**config.mk**
```make
export PLATFORM = ihp-sg13g2
export DESIGN_NAME = div_sequencer_flat
export DESIGN_NICKNAME = d
export VERILOG_FILES = /design/src/rtl/div_sequencer_if.sv /design/src/rtl/div_sequencer.sv /design/src/flat_wrapper.sv
export SDC_FILE = /design/constraint.sdc
export NUM_CORES = 1
export LEC_CHECK = 0
export BUFFER_PORTS_ARGS = -buffer_cell sg13g2_buf_2
export CORE_AREA = 18 18 313 287
export DETAILED_ROUTE_END_ITERATION = 8
export DIE_AREA = 0 0 331 305
export SYNTH_ARGS = -nofsm -noshare
export SYNTH_HDL_FRONTEND = slang
export SYNTH_SLANG_ARGS = --single-unit
```
**constraint.sdc**
```tcl
create_clock -name clk -period 8.7 [get_ports clk]
set_input_delay 1.305 -clock clk [delete_from_list [all_inputs] [get_ports clk]]
set_output_delay 1.305 -clock clk [all_outputs]
set_load 0.01 [all_outputs]
```
**src/rtl/div_sequencer_if.sv**
```systemverilog
// Handshake and result bundle between the E-stage issue logic and the
// iterative divider.
interface div_sequencer_if #(
  parameter int unsigned WIDTH = 32
);
  logic             start;
  logic             signed_div;
  logic [WIDTH-1:0] opa;
  logic [WIDTH-1:0] opb;
  logic             cancel;
  logic             stall_div;
  logic             result_valid;
  logic [WIDTH-1:0] quotient;
  logic [WIDTH-1:0] remainder;
  logic             busy;

  modport master (
    output start, signed_div, opa, opb, cancel,
    input  stall_div, result_valid, quotient, remainder, busy
  );

  modport slave (
    input  start, signed_div, opa, opb, cancel,
    output stall_div, result_valid, quotient, remainder, busy
  );
endinterface

```
**src/rtl/div_sequencer.sv**
```systemverilog
// Iterative radix-2 restoring divider for DIV/DIVU: one quotient bit per cycle,
// with a divide-by-zero shortcut and a sign fix-up on the last step.
module div_sequencer #(
  parameter int unsigned WIDTH = 32
) (
  input  logic           clk,
  input  logic           resetn,
  div_sequencer_if.slave bus
);
  localparam int unsigned CW = $clog2(WIDTH);

  typedef enum logic [1:0] {IDLE, ZERO, ON, DONE} stateT;

  stateT            state;
  logic [CW-1:0]    count;
  logic [WIDTH-1:0] quo;
  logic [WIDTH-1:0] partRem;
  logic [WIDTH-1:0] divisor;
  logic             isSigned;
  logic             signA;
  logic             signB;
  logic             resultValid;
  logic [WIDTH-1:0] quotientR;
  logic [WIDTH-1:0] remainderR;

  logic [WIDTH-1:0] absA;
  logic [WIDTH-1:0] absB;
  logic [WIDTH:0]   shifted;
  logic             qBit;
  logic [WIDTH-1:0] nextQuo;
  logic [WIDTH-1:0] nextRem;
  logic             negQ;
  logic             negR;

  always_comb begin
    absA    = (bus.signed_div && bus.opa[WIDTH-1]) ? -bus.opa : bus.opa;
    absB    = (bus.signed_div && bus.opb[WIDTH-1]) ? -bus.opb : bus.opb;
    // quo doubles as the dividend shift register: its MSB feeds the partial remainder
    shifted = {partRem, quo[WIDTH-1]};
    qBit    = (shifted >= {1'b0, divisor});
    nextRem = qBit ? (shifted[WIDTH-1:0] - divisor) : shifted[WIDTH-1:0];
    nextQuo = {quo[WIDTH-2:0], qBit};
    negQ    = isSigned & (signA ^ signB);
    negR    = isSigned & signA;
  end

  always_ff @(posedge clk or negedge resetn) begin
    if (!resetn) begin
      state       <= IDLE;
      count       <= '0;
      quo         <= '0;
      partRem     <= '0;
      divisor     <= '0;
      isSigned    <= 1'b0;
      signA       <= 1'b0;
      signB       <= 1'b0;
      resultValid <= 1'b0;
      quotientR   <= '0;
      remainderR  <= '0;
    end else begin
      resultValid <= 1'b0;
      if (bus.cancel) begin
        state <= IDLE;
      end else begin
        case (state)
          IDLE: begin
            if (bus.start) begin
              count   <= '0;
              partRem <= '0;
              if (bus.opb == '0) begin
                // raw dividend parked in quo so ZERO can return it unchanged
                quo   <= bus.opa;
                state <= ZERO;
              end else begin
                quo      <= absA;
                divisor  <= absB;
                isSigned <= bus.signed_div;
                signA    <= bus.signed_div & bus.opa[WIDTH-1];
                signB    <= bus.signed_div & bus.opb[WIDTH-1];
                state    <= ON;
              end
            end
          end
          ZERO: begin
            quotientR   <= '0;
            remainderR  <= quo;
            resultValid <= 1'b1;
            state       <= DONE;
          end
          ON: begin
            quo     <= nextQuo;
            partRem <= nextRem;
            count   <= count + CW'(1);
            if (count == CW'(WIDTH - 1)) begin
              quotientR   <= negQ ? -nextQuo : nextQuo;
              remainderR  <= negR ? -nextRem : nextRem;
              resultValid <= 1'b1;
              state       <= DONE;
            end
          end
          DONE:    state <= IDLE;
          default: state <= IDLE;
        endcase
      end
    end
  end

  assign bus.result_valid = resultValid;
  assign bus.quotient     = quotientR;
  assign bus.remainder    = remainderR;
  assign bus.busy         = (state != IDLE);
  assign bus.stall_div    = bus.start & ~bus.cancel & (state != DONE);
endmodule
```
**src/flat_wrapper.sv**
```systemverilog
// flat-port wrapper written by rule: the top's interface ports become plain ports
module div_sequencer_flat 
#(
  parameter int unsigned WIDTH = 32
)
  (clk, resetn, bus_start, bus_signed_div, bus_opa, bus_opb, bus_cancel, bus_stall_div, bus_result_valid, bus_quotient, bus_remainder, bus_busy);
  div_sequencer_if #(.WIDTH(WIDTH)) bus_i ();
  input  logic clk;
  input  logic resetn;
  input wire logic [$bits(bus_i.start)-1:0] bus_start;
  input wire logic [$bits(bus_i.signed_div)-1:0] bus_signed_div;
  input wire logic [$bits(bus_i.opa)-1:0] bus_opa;
  input wire logic [$bits(bus_i.opb)-1:0] bus_opb;
  input wire logic [$bits(bus_i.cancel)-1:0] bus_cancel;
  output wire logic [$bits(bus_i.stall_div)-1:0] bus_stall_div;
  output wire logic [$bits(bus_i.result_valid)-1:0] bus_result_valid;
  output wire logic [$bits(bus_i.quotient)-1:0] bus_quotient;
  output wire logic [$bits(bus_i.remainder)-1:0] bus_remainder;
  output wire logic [$bits(bus_i.busy)-1:0] bus_busy;
  assign bus_i.start = bus_start;
  assign bus_i.signed_div = bus_signed_div;
  assign bus_i.opa = bus_opa;
  assign bus_i.opb = bus_opb;
  assign bus_i.cancel = bus_cancel;
  assign bus_stall_div = bus_i.stall_div;
  assign bus_result_valid = bus_i.result_valid;
  assign bus_quotient = bus_i.quotient;
  assign bus_remainder = bus_i.remainder;
  assign bus_busy = bus_i.busy;
  div_sequencer #(.WIDTH(WIDTH)) u_core (.clk(clk), .resetn(resetn), .bus(bus_i));
endmodule
```
Word-level counts from Yosys, hierarchy flattened
Cells that the tools add are included.
- div/mod/pow operators: 0
- bitwise gates (word level): 9
- $mul: 0
- add/sub/neg operators: 6
- mux-type cells: 24
- equal/unequal tests: 9
- reduce and logical (&&, ||, !) cells: 11
- order comparisons: 1
- shift operators: 0
- operators with widths (operator ; count):
    2-to-1 mux 32 bit ; 10
    one-hot mux 32 bit (2 select lines) ; 4
    negation 32 bit ; 4
    greater-or-equal comparator 33 x 32 -> 1 bit ; 1
    logical NOT 32 bit ; 1
    subtractor 32 bit ; 1
    one-hot mux 5 bit (2 select lines) ; 1
    2-to-1 mux 2 bit ; 4
    one-hot mux 2 bit (4 select lines) ; 1
    bitwise AND 1 bit ; 6
    AND reduction 3 bit ; 2
    nonzero test 2 bit ; 3
    adder 5 x 1 -> 5 bit, second input constant ; 1
    == test 5 bit, second input constant ; 1
    2-to-1 mux 5 bit ; 1
    == test 2 bit, second input constant ; 2
    != test 2 bit, second input constant ; 2
    AND reduction 4 bit ; 1
    != test 3 x 2 -> 1 bit, second input constant ; 1
    != test 3 bit, second input constant ; 1
    == test 2 x 1 -> 1 bit, second input constant ; 1
    logical AND 1 bit ; 2
    logical NOT 2 bit ; 1
    2-to-1 mux 1 bit ; 2
    other kinds (5) ; 6
- flip-flop bits (word level): 171
- latch bits: 0
- output and inout port bits: 67
- memories: 0
- bits in writable memories: 0
- logic and storage cells: 71
- input bits: 69
- ROM bits: 0

Logic depth before layout (Yosys ltp)
Gate-level depths: netlist of run 1.
- depth in word-level cells: 6
- gate-level depth with buffers: 24

Worst setup path before layout of run 1
No wires, ideal clock.
- kind: input-to-reg
- start: in bus_opb[1]
- end: reg u_core.quo[8]
- cell stages on the path: 22
- setup time: 0.130 ns
- path buffers: 7
- data arrival time: 3.744 ns
- required time: 8.570 ns
- path slack: 4.826 ns
- cell sequence: buf_2 or4_1 buf_1 or4_1 nor4_2 and4_1 buf_2 and4_1 buf_2 nand4_1 nor3_2 nand2_1 nor3_1 nor2b_1 buf_2 or2_1 buf_4 buf_4 nor2_1 xnor2_1 a21o_1 o21ai_1
- longest elaborated chain between the ends: 4
- RTL lines (item ; line ; source):
    start: declaration ; flat_wrapper.sv:13 ; input wire logic [$bits(bus_i.opb)-1:0] bus_opb;
    logical NOT 32 bit ; div_sequencer.sv:70 ; if (bus.opb == '0) begin
    2-to-1 mux 32 bit ; div_sequencer.sv:70 ;
    2-to-1 mux 32 bit ; div_sequencer.sv:67 ; if (bus.start) begin
    one-hot mux 32 bit (2 select lines) ; div_sequencer.sv:65 ; case (state)
    end signal: assignment ; div_sequencer.sv:72 ; quo <= bus.opa;
    end signal: assignment ; div_sequencer.sv:75 ; quo <= absA;
    end signal: assignment ; div_sequencer.sv:91 ; quo <= nextQuo;
    end: declaration ; div_sequencer.sv:16 ; logic [WIDTH-1:0] quo;
No other way between the ends. The select of a mux whose other input is x is not followed.
A chain may end at the register's enable or synchronous reset.

Final worst setup path of run 1
- start: in bus_opb[0]
- end: reg u_core.divisor[0]
- longest elaborated chain between the ends: 3
- elaborated cells between the ends (all ways): 5
- those cells by class: add/sub (1); mux (1); bitwise (1); reduce/logical (2)
- RTL lines (item ; line ; source):
    parallel branches: the longest is 3 deep, another holds negation 32 bit ; -- ;
    end signal: assignment ; div_sequencer.sv:76 ; divisor <= absB;
    end: declaration ; div_sequencer.sv:18 ; logic [WIDTH-1:0] divisor;
Several ways; the timed one is not identified.

==> key figures, run 1 <==
Outcome
  – Status: finished, violations left
  – Failing checks: fanout limit

CTS
  – Post-CTS Setup Repair Bufs: 0
  – CTS Root Cell: buf_16
  – Clk slew on worst S/H paths: 0.02 ns
  – CTS tree: done
  – PostCTS Resize Cnt: 0
  – Clock sink count: 171
  – H-tree depth: 5
  – Clk buf depth: 3
  – Hold_buf cts: 0
  – Clock Latency Late Sink: 0.29 ns
  – Total CTS buffers: 49

Cells and area
  – Filler cells: 5,116
  – Share of cells above drive strength 1: 10.5%
  – Area growth from synthesis to layout: 8.51%
  – Fin nets: 2,000
  – Sequential cell area: 0.00838 sq mm
  – Multi-input logic area: 0.0137 sq mm
  – Antenna fix cells: 0
  – Final core utilization: 34.6%

Synthesis
  – Most frequent cells after synthesis: 224 x o21ai_1, 201 x nand2_1, 171 x dfrbpq_1
  – Ranking of synthesized cells by area: dfrbpq_1 34%, o21ai_1 8.2%, xnor2_1 6.8%
  – #FFs+latches synth: 171
  – Post-Syn Instances: 1,856
  – Yosys top cell area share: 33.7%
  – Area leader, netlist: dfrbpq_1
  – Syn. warnings: 1
  – Cell variety after synth: 40
  – Post-synth net total: 1,925
  – Syn Area/Cell: 13.4 sq um
  – Most frequent cell after synthesis: o21ai_1
  – Synth Flop Type: dfrbpq_1
  – Netlist Area Pre-Place: 0.0248 sq mm
  – Seq/Total Area, Yosys: 33.7%

Place
  – Placer Congestion: 0.520
  – Port buffer count: 135
  – DP HPWL: 46.6 mm
  – Dpl ws: 3.65 ns

Route
  – DRT iter0 DRCs: 851
  – Residual DRC count: 0
  – Vias/cell: 6.58
  – DR WL/cell: 29.8 um
  – Routed Antenna Nets: 0
  – Routed vias: 12,800
  – DRT Pass-1 Iters: 5
  – DRT Wirelength: 57.8 mm

STA
  – Slew @ Worst Pin: 0.596 ns
  – Post-route minimum period: 4.76 ns
  – Max-slew headroom: 76.2%
  – Setup_tns: 0 ns
  – Fmax: 210 MHz
  – Clock skew: 0.00847 ns
  – RSZ-0062 raised after global routing: no
  – WHS: 0.281 ns
  – Final Setup Violations: 0
  – Slew Limit Fails: 0
  – Max-fanout violation count: 1
  – Final period util: 54.8%
  – Fin. Hold Viols: 0
  – Worst setup margin: 3.94 ns

Setup path
  – CP startpoint kind: input pin
  – Setup crit end kind: flip-flop
  – Worst-path maximum fanout: 8
  – Req. time, crit path: 8.87 ns
  – Crit Path Category: input pin to flip-flop
  – Arrival @ worst endpoint: 4.93 ns

Floorplan
  – Die ar.: 0.101 sq mm
  – Initial Util: 31.8%
  – Die X: 331 um
  – Num rows: 70
  – Core area: 0.0780 sq mm
  – Die height: 305 um
  – Ports: 136
  – Tapcells: 0

Worst hold path
  – Worst hold-check path type: flip-flop to flip-flop

Pwr
  – Pwr Total: 2.71 mW
  – Power per Cell Area: 101 mW/mm^2
  – VDD IR max: 1640 uV
  – P_leak: 3330 nW

Global route
  – First-pass GRT wire length: 88.0 mm
  – Initial antenna violation count: 0
  – Pin count of the biggest net entering global routing: 17
  – Vias in the first global route: 12,600
  – Grt ovf: 0
  – GRT Util Overall: 7.34%

Job
  – Total of max-cap violations: 0
per-stage QoR:
stage | cells | cell area (sq um)
2_1_floorplan | 1856 | 24800
3_3_place_gp | 1880 | 24700
3_5_place_dp | 1880 | 24700
4_1_cts | 1940 | 26900
5_1_grt | 1940 | 26900
6_report | 1940 | 26900
report_power, final:
part / switching, mW / total, mW / internal (mW)
logic: 0.210 / 0.350 / 0.140
clock network: 0.327 / 1.15 / 0.819
registers: 0.0645 / 1.21 / 1.15
total: 0.601 / 2.71 / 2.11
area by class of cell:
| class | count | share of cell area [%] |
|---|---|---|
| sequential | 171 | 31.1 |
| inverter | 78 | 1.59 |
| multi-input combinational | 1361 | 50.7 |
| timing repair buffer | 270 | 8.18 |
| clock inverter | 11 | 0.222 |
| clock buffer | 49 | 8.25 |
routing by layer:
layer | GRT usage (%) | wire length (um) | vias to the layer above
Metal1 | - | - | 6476
Metal3 | 11.7 | 25400 | 358
Metal4 | 0.0207 | 1960 | 0
Metal2 | 18.2 | 30400 | 5938
Metal5 | 0 | 0 | -
cell families after synthesis:
family                 count (synthesis)  synth area share (%)
XOR/XNOR                             168                  9.82
multiplexers                          20                  1.47
AND/OR/NAND/NOR                      737                  26.6
AO/OA/AOI/OAI                        436                  17.1
buffers and inverters                324                  11.3
flip-flops                           171                  33.7
worst max-delay path, cell delays in order:
cell and delay [ns]:
buf_2 0.08, or4_1 0.25, or4_1 0.18, nor4_2 0.16, and4_1 0.23, and4_1 0.21, nand4_1 0.22, nor3_2 0.27
nand2_1 0.13, nor3_1 0.21, nor2b_1 0.29, nand2b_1 0.14, or3_1 0.13, buf_1 0.18, buf_1 0.19, buf_1 0.19
buf_1 0.18, buf_1 0.19, mux2_1 0.19
layout by cell type, fill, tap and decap left out, types with 8 or more instances in the layout:
master	n
xor2_1	51
inv_1	87
or3_1	13
or4_1	20
and2_1	28
and3_1	12
nor2b_1	47
nand4_1	27
buf_1	135
dfrbpq_1	171
and4_1	9
nand2_1	201
a21o_1	41
xnor2_1	117
nor3_1	48
buf_16	49
nand2b_1	45
a22oi_1	22
nand3_1	56
buf_2	135
o21ai_1	224
or2_1	24
nor4_2	8
a21oi_1	128
nand3b_1	14
nor2_1	149
nor4_1	28
mux2_1	19
a221oi_1	21
sequential cells by signal, summed over array words and instances, names as in the netlist:
register                 count
u_core.bus.quotient         32
u_core.bus.remainder        32
u_core.divisor              32
u_core.partRem              32
u_core.quo                  32
u_core.count                 5
u_core.state                 2
u_core.bus.result_valid      1
u_core.isSigned              1
u_core.signA                 1
u_core.signB                 1
final timing paths:
| check | start | to | slack, ns | depth (start not counted) |
|---|---|---|---|---|
| worst max register to register | u_core.divisor[7] | u_core.bus.remainder[31] | 4.52 | 19 |
| min in group asynchronous | resetn | u_core.bus.quotient[5] | 1.26 | 1 |
| worst min register to register | u_core.bus.quotient[14] | u_core.bus.quotient[14] | 0.28 | 2 |
| worst min-delay path | u_core.bus.quotient[14] | u_core.bus.quotient[14] | 0.28 | 2 |
| worst max-delay path | bus_opb[0] | u_core.divisor[0] | 3.94 | 19 |
| max in group asynchronous | resetn | u_core.quo[21] | 5.98 | 7 |
Note: power is estimated with default switching activity, not from simulation.
==> run 2, diff against run 1 <==
==> constraint.sdc (replaced) <==
create_clock -name clk -period 4.4 [get_ports clk]
set_input_delay 0.66 -clock clk [delete_from_list [all_inputs] [get_ports clk]]
set_output_delay 0.66 -clock clk [all_outputs]
set_load 0.01 [all_outputs]
==> run 2 against run 1 <==
Against the previous run:
- the run still ends with fanout limit unresolved
- wire length is 3.1% higher
- combinational power increased by 100%
- core utilization increased by 0.086 points
- final area up 0.25%
- sequential cell count is the same
- sequential share of layout area decreased by 0.077 points
- non-clock buffer count rose by 9
- critical path depth fell by 1
- hold slack barely moved
- cell count grew 0.46%
- clock power up 97%
- sequential power increased by 98%
- critical path type is now flip-flop to flip-flop
- largest cell class unchanged
- highest routed layer is now Metal5
==> key figures, run 2 (synthesis gave the netlist of run 1 again) <==
Pwr
  – VDD IR max: 2840 uV (was 1640 uV)
  – Power per Cell Area: 199 mW/mm^2 (was 101 mW/mm^2)
  – Pwr Total: 5.37 mW (was 2.71 mW)
  – P_leak: 3330 nW (about the same)

Route
  – Routed Antenna Nets: 0 (unchanged)
  – Residual DRC count: 0 (unchanged)
  – WL Metal4: 2.70 mm (was 1.96 mm)
  – DRT Pass-1 Iters: 5 (unchanged)
  – DRT Metal2 WL: 30.5 mm (was 30.4 mm)
  – Routed vias: 13,100 (was 12,800)
  – DRT iter0 DRCs: 951 (was 851)
  – Vias/cell: 6.70 (was 6.58)
  – DR WL/cell: 30.6 um (was 29.8 um)
  – Metal3 WL: 26.3 mm (was 25.4 mm)
  – DRT Wirelength: 59.6 mm (was 57.8 mm)

STA
  – Max-fanout violation count: 1 (unchanged)
  – Max-slew headroom: 79.5% (was 76.2%)
  – Final Setup Violations: 0 (unchanged)
  – Clock skew: 0.0100 ns (was 0.00847 ns)
  – Slew Limit Fails: 0 (unchanged)
  – Fmax: 263 MHz
  – Setup_tns: 0 ns (unchanged)
  – Final period util: 86.5%
  – Fin. Hold Viols: 0 (unchanged)
  – Slew @ Worst Pin: 0.514 ns (was 0.596 ns)
  – Post-route minimum period: 3.81 ns
  – Worst setup margin: 0.593 ns (was 3.94 ns)
  – RSZ-0062 raised after global routing: no (unchanged)

Setup path
  – Req. time, crit path: 4.57 ns (was 8.87 ns)
  – Reg2Reg Setup Slack: 0.59 ns (was 4.52 ns)
  – Critical-path top delay cell: nand4_1 (was nor2b_1)
  – Worst reg2reg path depth: 18 (was 19)
  – Largest delay share family, worst path: simple AND/OR/NAND/NOR gates (unchanged)
  – Arrival @ worst endpoint: 3.98 ns (was 4.93 ns)
  – CP Cell Sequence: buf_1, nor2b_1, nor4_1, nand4_1, nor4_1, a22oi_1, and4_2, nor2_1, buf_1, buf_1, nand3_1, a221oi_1, nor4_1, nor3_1, nand3_1, nor3_2, mux2_1, and4_1 (was buf_2, or4_1, or4_1, nor4_2, and4_1, and4_1, nand4_1, nor3_2, nand2_1, nor3_1, nor2b_1, nand2b_1, or3_1, buf_1, buf_1, buf_1, buf_1, buf_1, mux2_1)
  – CP startpoint kind: flip-flop (was input pin)
  – CP peak stage delay: 0.30 ns (was 0.29 ns)
  – Worst-path maximum fanout: 8 (unchanged)
  – Setup crit end kind: flip-flop (unchanged)
  – Crit Path Category: flip-flop to flip-flop (was input pin to flip-flop)
  – Worst reg2reg startpoint: u_core.divisor[10] (was u_core.divisor[7])
  – RR Endpoint: u_core.bus.remainder[31] (unchanged)
  – Worst path bufs/invs: 3 (was 6)

Floorplan
  – Initial Util: 31.8% (unchanged)
  – Tapcells: 0 (unchanged)
  – Die ar.: 0.101 sq mm (unchanged)
  – Core area: 0.0780 sq mm (unchanged)
  – Die X: 331 um (unchanged)
  – Num rows: 70 (unchanged)
  – Ports: 136 (unchanged)
  – Die height: 305 um (unchanged)

CTS
  – Clk buf depth: 3 (unchanged)
  – CTS Root Cell: buf_16 (unchanged)
  – H-tree depth: 5 (unchanged)
  – PostCTS Resize Cnt: 0 (unchanged)
  – Clock Latency Late Sink: 0.30 ns (was 0.29 ns)
  – Clock sink count: 171 (unchanged)
  – Clk slew on worst S/H paths: 0.02 ns (about the same)
  – Total CTS buffers: 49 (unchanged)
  – Hold_buf cts: 0 (unchanged)
  – CTS tree: done (unchanged)
  – Post-CTS Setup Repair Bufs: 0 (unchanged)

Cells and area
  – Share of cells above drive strength 1: 10.5% (about the same)
  – Most frequent cells in the layout: 224 x o21ai_1, 201 x nand2_1, 171 x dfrbpq_1 (unchanged)
  – Filler cells: 5,095 (was 5,116)
  – Commonest non-fill, non-tap cell in the layout: o21ai_1 (unchanged)
  – Antenna fix cells: 0 (unchanged)
  – Multi-input logic area: 0.0137 sq mm (unchanged)
  – Final core utilization: 34.6% (about the same)
  – Fin nets: 2,009 (was 2,000)
  – Area growth from synthesis to layout: 8.78% (was 8.51%)
  – Sequential cell area: 0.00838 sq mm (unchanged)

Global route
  – Vias in the first global route: 12,900 (was 12,600)
  – Grt ovf: 0 (unchanged)
  – First-pass GRT wire length: 90.6 mm (was 88.0 mm)
  – GRT Util Overall: 7.54% (was 7.34%)
  – Initial antenna violation count: 0 (unchanged)
  – Pin count of the biggest net entering global routing: 17 (unchanged)

Worst hold path
  – Worst hold-check path type: flip-flop to flip-flop (unchanged)
  – Hold depth: 2 (unchanged)
  – WHS Endpoint: u_core.bus.quotient[24] (was u_core.bus.quotient[14])
  – Worst hold start: u_core.bus.quotient[24] (was u_core.bus.quotient[14])

Place
  – Placer Congestion: 0.527 (was 0.520)
  – Dpl ws: 0.497 ns (was 3.65 ns)
  – Port buffer count: 135 (unchanged)
  – DP HPWL: 47.9 mm (was 46.6 mm)

Job
  – Total of max-cap violations: 0 (unchanged)

Outcome
  – Failing checks: fanout limit (unchanged)
  – Status: finished, violations left (unchanged)
run 2: cell count changes in the layout (fill, tap and decap cells not counted):
cell / previous run / this run
buf_1: 135 / 143
buf_2: 135 / 136
run 2: through the flow:
step / instance area (sq um) / hold slack, ns / instances
4_1_cts: 27000 / 0.284 / 1949
3_3_place_gp: 24700 / 0.277 / 1889
3_5_place_dp: 24700 / 0.277 / 1889
5_1_grt: 27000 / 0.294 / 1949
2_1_floorplan: 24800 / 0.270 / 1856
6_report: 27000 / 0.282 / 1949
run 2: per-layer routing:
layer | part of all wire (%) | GRT usage (%) | up-vias
Metal5 | 0.055 | 0 | -
Metal4 | 4.5 | 0.158 | 6
Metal3 | 44 | 12.2 | 452
Metal2 | 51 | 18.4 | 6106
Metal1 | - | - | 6491
run 2: final cells by class:
cell class / instances / share of cell area (%)
multi-input combinational: 1361 / 50.6
sequential: 171 / 31.0
timing repair buffer: 279 / 8.41
clock buffer: 49 / 8.23
inverter: 78 / 1.58
clock inverter: 11 / 0.222
run 2: report_power, final:
part           switching, mW  internal [mW]
clock network          0.643           1.62
logic                  0.421          0.279
registers              0.130           2.27
run 2: worst max path at each step:
stage          slack, ns          startpoint  cells after the start                        to
2_1_floorplan       1.17          bus_opb[1]                     22             u_core.quo[8]
3_3_place_gp        0.56          bus_opb[1]                     17        u_core.divisor[26]
3_5_place_dp        0.50          bus_opb[1]                     17        u_core.divisor[16]
4_1_cts             0.63  u_core.divisor[10]                     18  u_core.bus.remainder[31]
5_1_grt             0.25  u_core.divisor[10]                     18  u_core.bus.remainder[31]
6_report            0.59  u_core.divisor[10]                     18  u_core.bus.remainder[31]
run 2: worst reg2reg max path: cells and delay by family (launching register included):
family / cells / stage delay, ns
DFF: 1 / 0.22
buffers and inverters: 3 / 0.58
AOI/OAI and AO/OA: 2 / 0.38
muxes: 1 / 0.15
and+or+nand+nor: 12 / 2.37
==> run 3, diff against run 2 <==
--- a/config.mk
+++ b/config.mk
@@ -6,9 +6,10 @@
 export NUM_CORES = 1
 export LEC_CHECK = 0
 export BUFFER_PORTS_ARGS = -buffer_cell sg13g2_buf_2
-export CORE_AREA = 18 18 313 287
+export CORE_AREA = 18 18 230 391
 export DETAILED_ROUTE_END_ITERATION = 8
-export DIE_AREA = 0 0 331 305
+export DIE_AREA = 0 0 248 409
+export REMOVE_ABC_BUFFERS = 1
 export SYNTH_ARGS = -nofsm -noshare
 export SYNTH_HDL_FRONTEND = slang
 export SYNTH_SLANG_ARGS = --single-unit
==> run 3 against run 2 <==
Against the previous run:
- the run still ends with fanout limit unresolved
- largest cell class unchanged
- worst setup slack improved by 0.17 ns
- clock skew fell by 0.00091 ns
- largest power group unchanged
- highest routed layer unchanged
- die area rose by 0.47%
- first-iteration DRC count fell by 4.9%
==> key figures, run 3 (synthesis gave the netlist of run 1 again) <==
Worst hold path
  – Worst hold-check path type: flip-flop to flip-flop (unchanged)

Cells and area
  – Area growth from synthesis to layout: 9.09% (was 8.78%)
  – Most frequent cells in the layout: 224 x o21ai_1, 201 x nand2_1, 171 x dfrbpq_1 (unchanged)
  – Share of cells above drive strength 1: 10.6% (was 10.5%)
  – Commonest non-fill, non-tap cell in the layout: o21ai_1 (unchanged)
  – Fin nets: 2,015 (was 2,009)
  – Design Area, Final: 0.0271 sq mm (was 0.0270 sq mm)
  – Final core utilization: 34.6% (about the same)

Global route
  – Vias in the first global route: 12,100 (was 12,900)
  – Grt ovf: 0 (unchanged)
  – GRT Util Overall: 7.33% (was 7.54%)
  – Metal3 global-route usage: 10.0% (was 12.2%)
  – Metal2 usage: 20.0% (was 18.4%)
  – Pin count of the biggest net entering global routing: 17 (unchanged)
  – Metal4 Resource Use GR: 0.355% (was 0.158%)
  – Grt peak-use layer: Metal2 (unchanged)
  – First-pass GRT wire length: 85.6 mm (was 90.6 mm)
  – Initial antenna violation count: 0 (unchanged)

Floorplan
  – Core area: 0.0784 sq mm (was 0.0780 sq mm)
  – Die height: 409 um (was 305 um)
  – Initial Util: 31.7% (was 31.8%)
  – Ports: 136 (unchanged)
  – Tapcells: 0 (unchanged)
  – Die X: 248 um (was 331 um)
  – Num rows: 98 (was 70)
  – Die ar.: 0.101 sq mm (about the same)

STA
  – Max-fanout violation count: 2 (was 1)
  – Fmax: 275 MHz (was 263 MHz)
  – Clock skew: 0.00913 ns (was 0.0100 ns)
  – Slew @ Worst Pin: 0.644 ns (was 0.514 ns)
  – Slew Limit Fails: 0 (unchanged)
  – Max-slew headroom: 74.3% (was 79.5%)
  – WHS: 0.276 ns (was 0.282 ns)
  – Final period util: 82.7% (was 86.5%)
  – RSZ-0062 raised after global routing: no (unchanged)
  – Setup_tns: 0 ns (unchanged)
  – Final Setup Violations: 0 (unchanged)
  – Post-route minimum period: 3.64 ns (was 3.81 ns)
  – Fin. Hold Viols: 0 (unchanged)

CTS
  – Clk buf depth: 3 (unchanged)
  – CTS Root Cell: buf_16 (unchanged)
  – Clock Latency Late Sink: 0.30 ns (about the same)
  – Clock sink count: 171 (unchanged)
  – H-tree depth: 5 (unchanged)
  – Hold_buf cts: 0 (unchanged)
  – Clk slew on worst S/H paths: 0.02 ns (about the same)
  – Total CTS buffers: 49 (unchanged)
  – PostCTS Resize Cnt: 0 (unchanged)
  – Post-CTS Setup Repair Bufs: 0 (unchanged)
  – CTS tree: done (unchanged)

Setup path
  – Critical-path top delay cell: nand4_1 (unchanged)
  – CP startpoint kind: flip-flop (unchanged)
  – Req. time, crit path: 4.58 ns (was 4.57 ns)
  – Crit Path Category: flip-flop to flip-flop (unchanged)
  – Arrival @ worst endpoint: 3.81 ns (was 3.98 ns)
  – CP most frequent cell: buf_1
  – Worst-path maximum fanout: 7 (was 8)
  – Setup crit end kind: flip-flop (unchanged)
  – CP Cell Sequence: buf_1, nor2b_1, or3_1, nand3_1, nand4_1, nor4_2, and4_2, buf_1, buf_1, nor3_1, xnor2_1, nor3_1, nand4_1, nor4_2, nand3_1, buf_1, nor3_2, mux2_1, and4_1 (was buf_1, nor2b_1, nor4_1, nand4_1, nor4_1, a22oi_1, and4_2, nor2_1, buf_1, buf_1, nand3_1, a221oi_1, nor4_1, nor3_1, nand3_1, nor3_2, mux2_1, and4_1)
  – CP peak stage delay: 0.32 ns (was 0.30 ns)

Route
  – DR WL/cell: 29.0 um (was 30.6 um)
  – DRT iter0 DRCs: 904 (was 951)
  – DRT Pass-1 Iters: 5 (unchanged)
  – Vias/cell: 6.68 (was 6.70)
  – Residual DRC count: 0 (unchanged)
  – Routed vias: 13,100 (about the same)
  – DRT Wirelength: 56.8 mm (was 59.6 mm)
  – Routed Antenna Nets: 0 (unchanged)

Pwr
  – P_leak: 3340 nW (was 3330 nW)
  – VDD IR max: 4000 uV (was 2840 uV)
  – Pwr Total: 5.31 mW (was 5.37 mW)
  – Power per Cell Area: 196 mW/mm^2 (was 199 mW/mm^2)

Place
  – Placer Congestion: 0.492 (was 0.527)
  – Area after DPL: 0.0248 sq mm (was 0.0247 sq mm)
  – Port buffer count: 135 (unchanged)
  – DP HPWL: 46.9 mm (was 47.9 mm)

Job
  – Total of max-cap violations: 0 (unchanged)

Outcome
  – Status: finished, violations left (unchanged)
  – Failing checks: fanout limit (unchanged)
run 3: power breakdown:
| group | internal, mW | switching [mW] | total, mW |
|---|---|---|---|
| logic | 0.280 | 0.398 | 0.678 |
| registers | 2.27 | 0.116 | 2.39 |
| clock network | 1.62 | 0.619 | 2.24 |
run 3: cell type report:
type                       instances  area [sq um]
fill                            5195         51300
multi-input combinational       1361         13700
sequential                       171          8380
timing repair buffer             285          2320
clock buffer                      49          2220
inverter                          78           428
clock inverter                    11          59.9
antenna                            5          27.2
run 3: metal layers:
layer / routed length [um] / vias up / share of wire (%)
Metal3: 22400 / 479 / 39
Metal2: 30700 / 6085 / 54
Metal5: 8 / - / 0.014
Metal1: - / 6531 / -
Metal4: 3770 / 4 / 6.6
run 3: through the flow:
step | worst slack (ns) | std cells
3_3_place_gp | 0.517 | 1895
3_5_place_dp | 0.464 | 1895
5_1_grt | 0.387 | 1955
6_report | 0.761 | 1960
4_1_cts | 0.773 | 1955
2_1_floorplan | 0.894 | 1610
run 3: critical path, delay by kind of cell (launching register included):
kind | cells | cell delay, ns
simple gates | 13 | 2.31
buf+inv | 4 | 0.66
flops | 1 | 0.23
xor+xnor | 1 | 0.16
mux | 1 | 0.14
run 3: final timing paths:
path	start	end	slack, ns	depth (start not counted)
max	u_core.partRem[22]	u_core.bus.remainder[31]	0.76	19
min reg2reg	u_core.bus.quotient[4]	u_core.bus.quotient[4]	0.28	2
max reg2reg	u_core.partRem[22]	u_core.bus.remainder[31]	0.76	19
min in group asynchronous	resetn	u_core.divisor[2]	0.56	1
min	u_core.bus.quotient[4]	u_core.bus.quotient[4]	0.28	2
max in group asynchronous	resetn	u_core.bus.quotient[30]	2.74	5
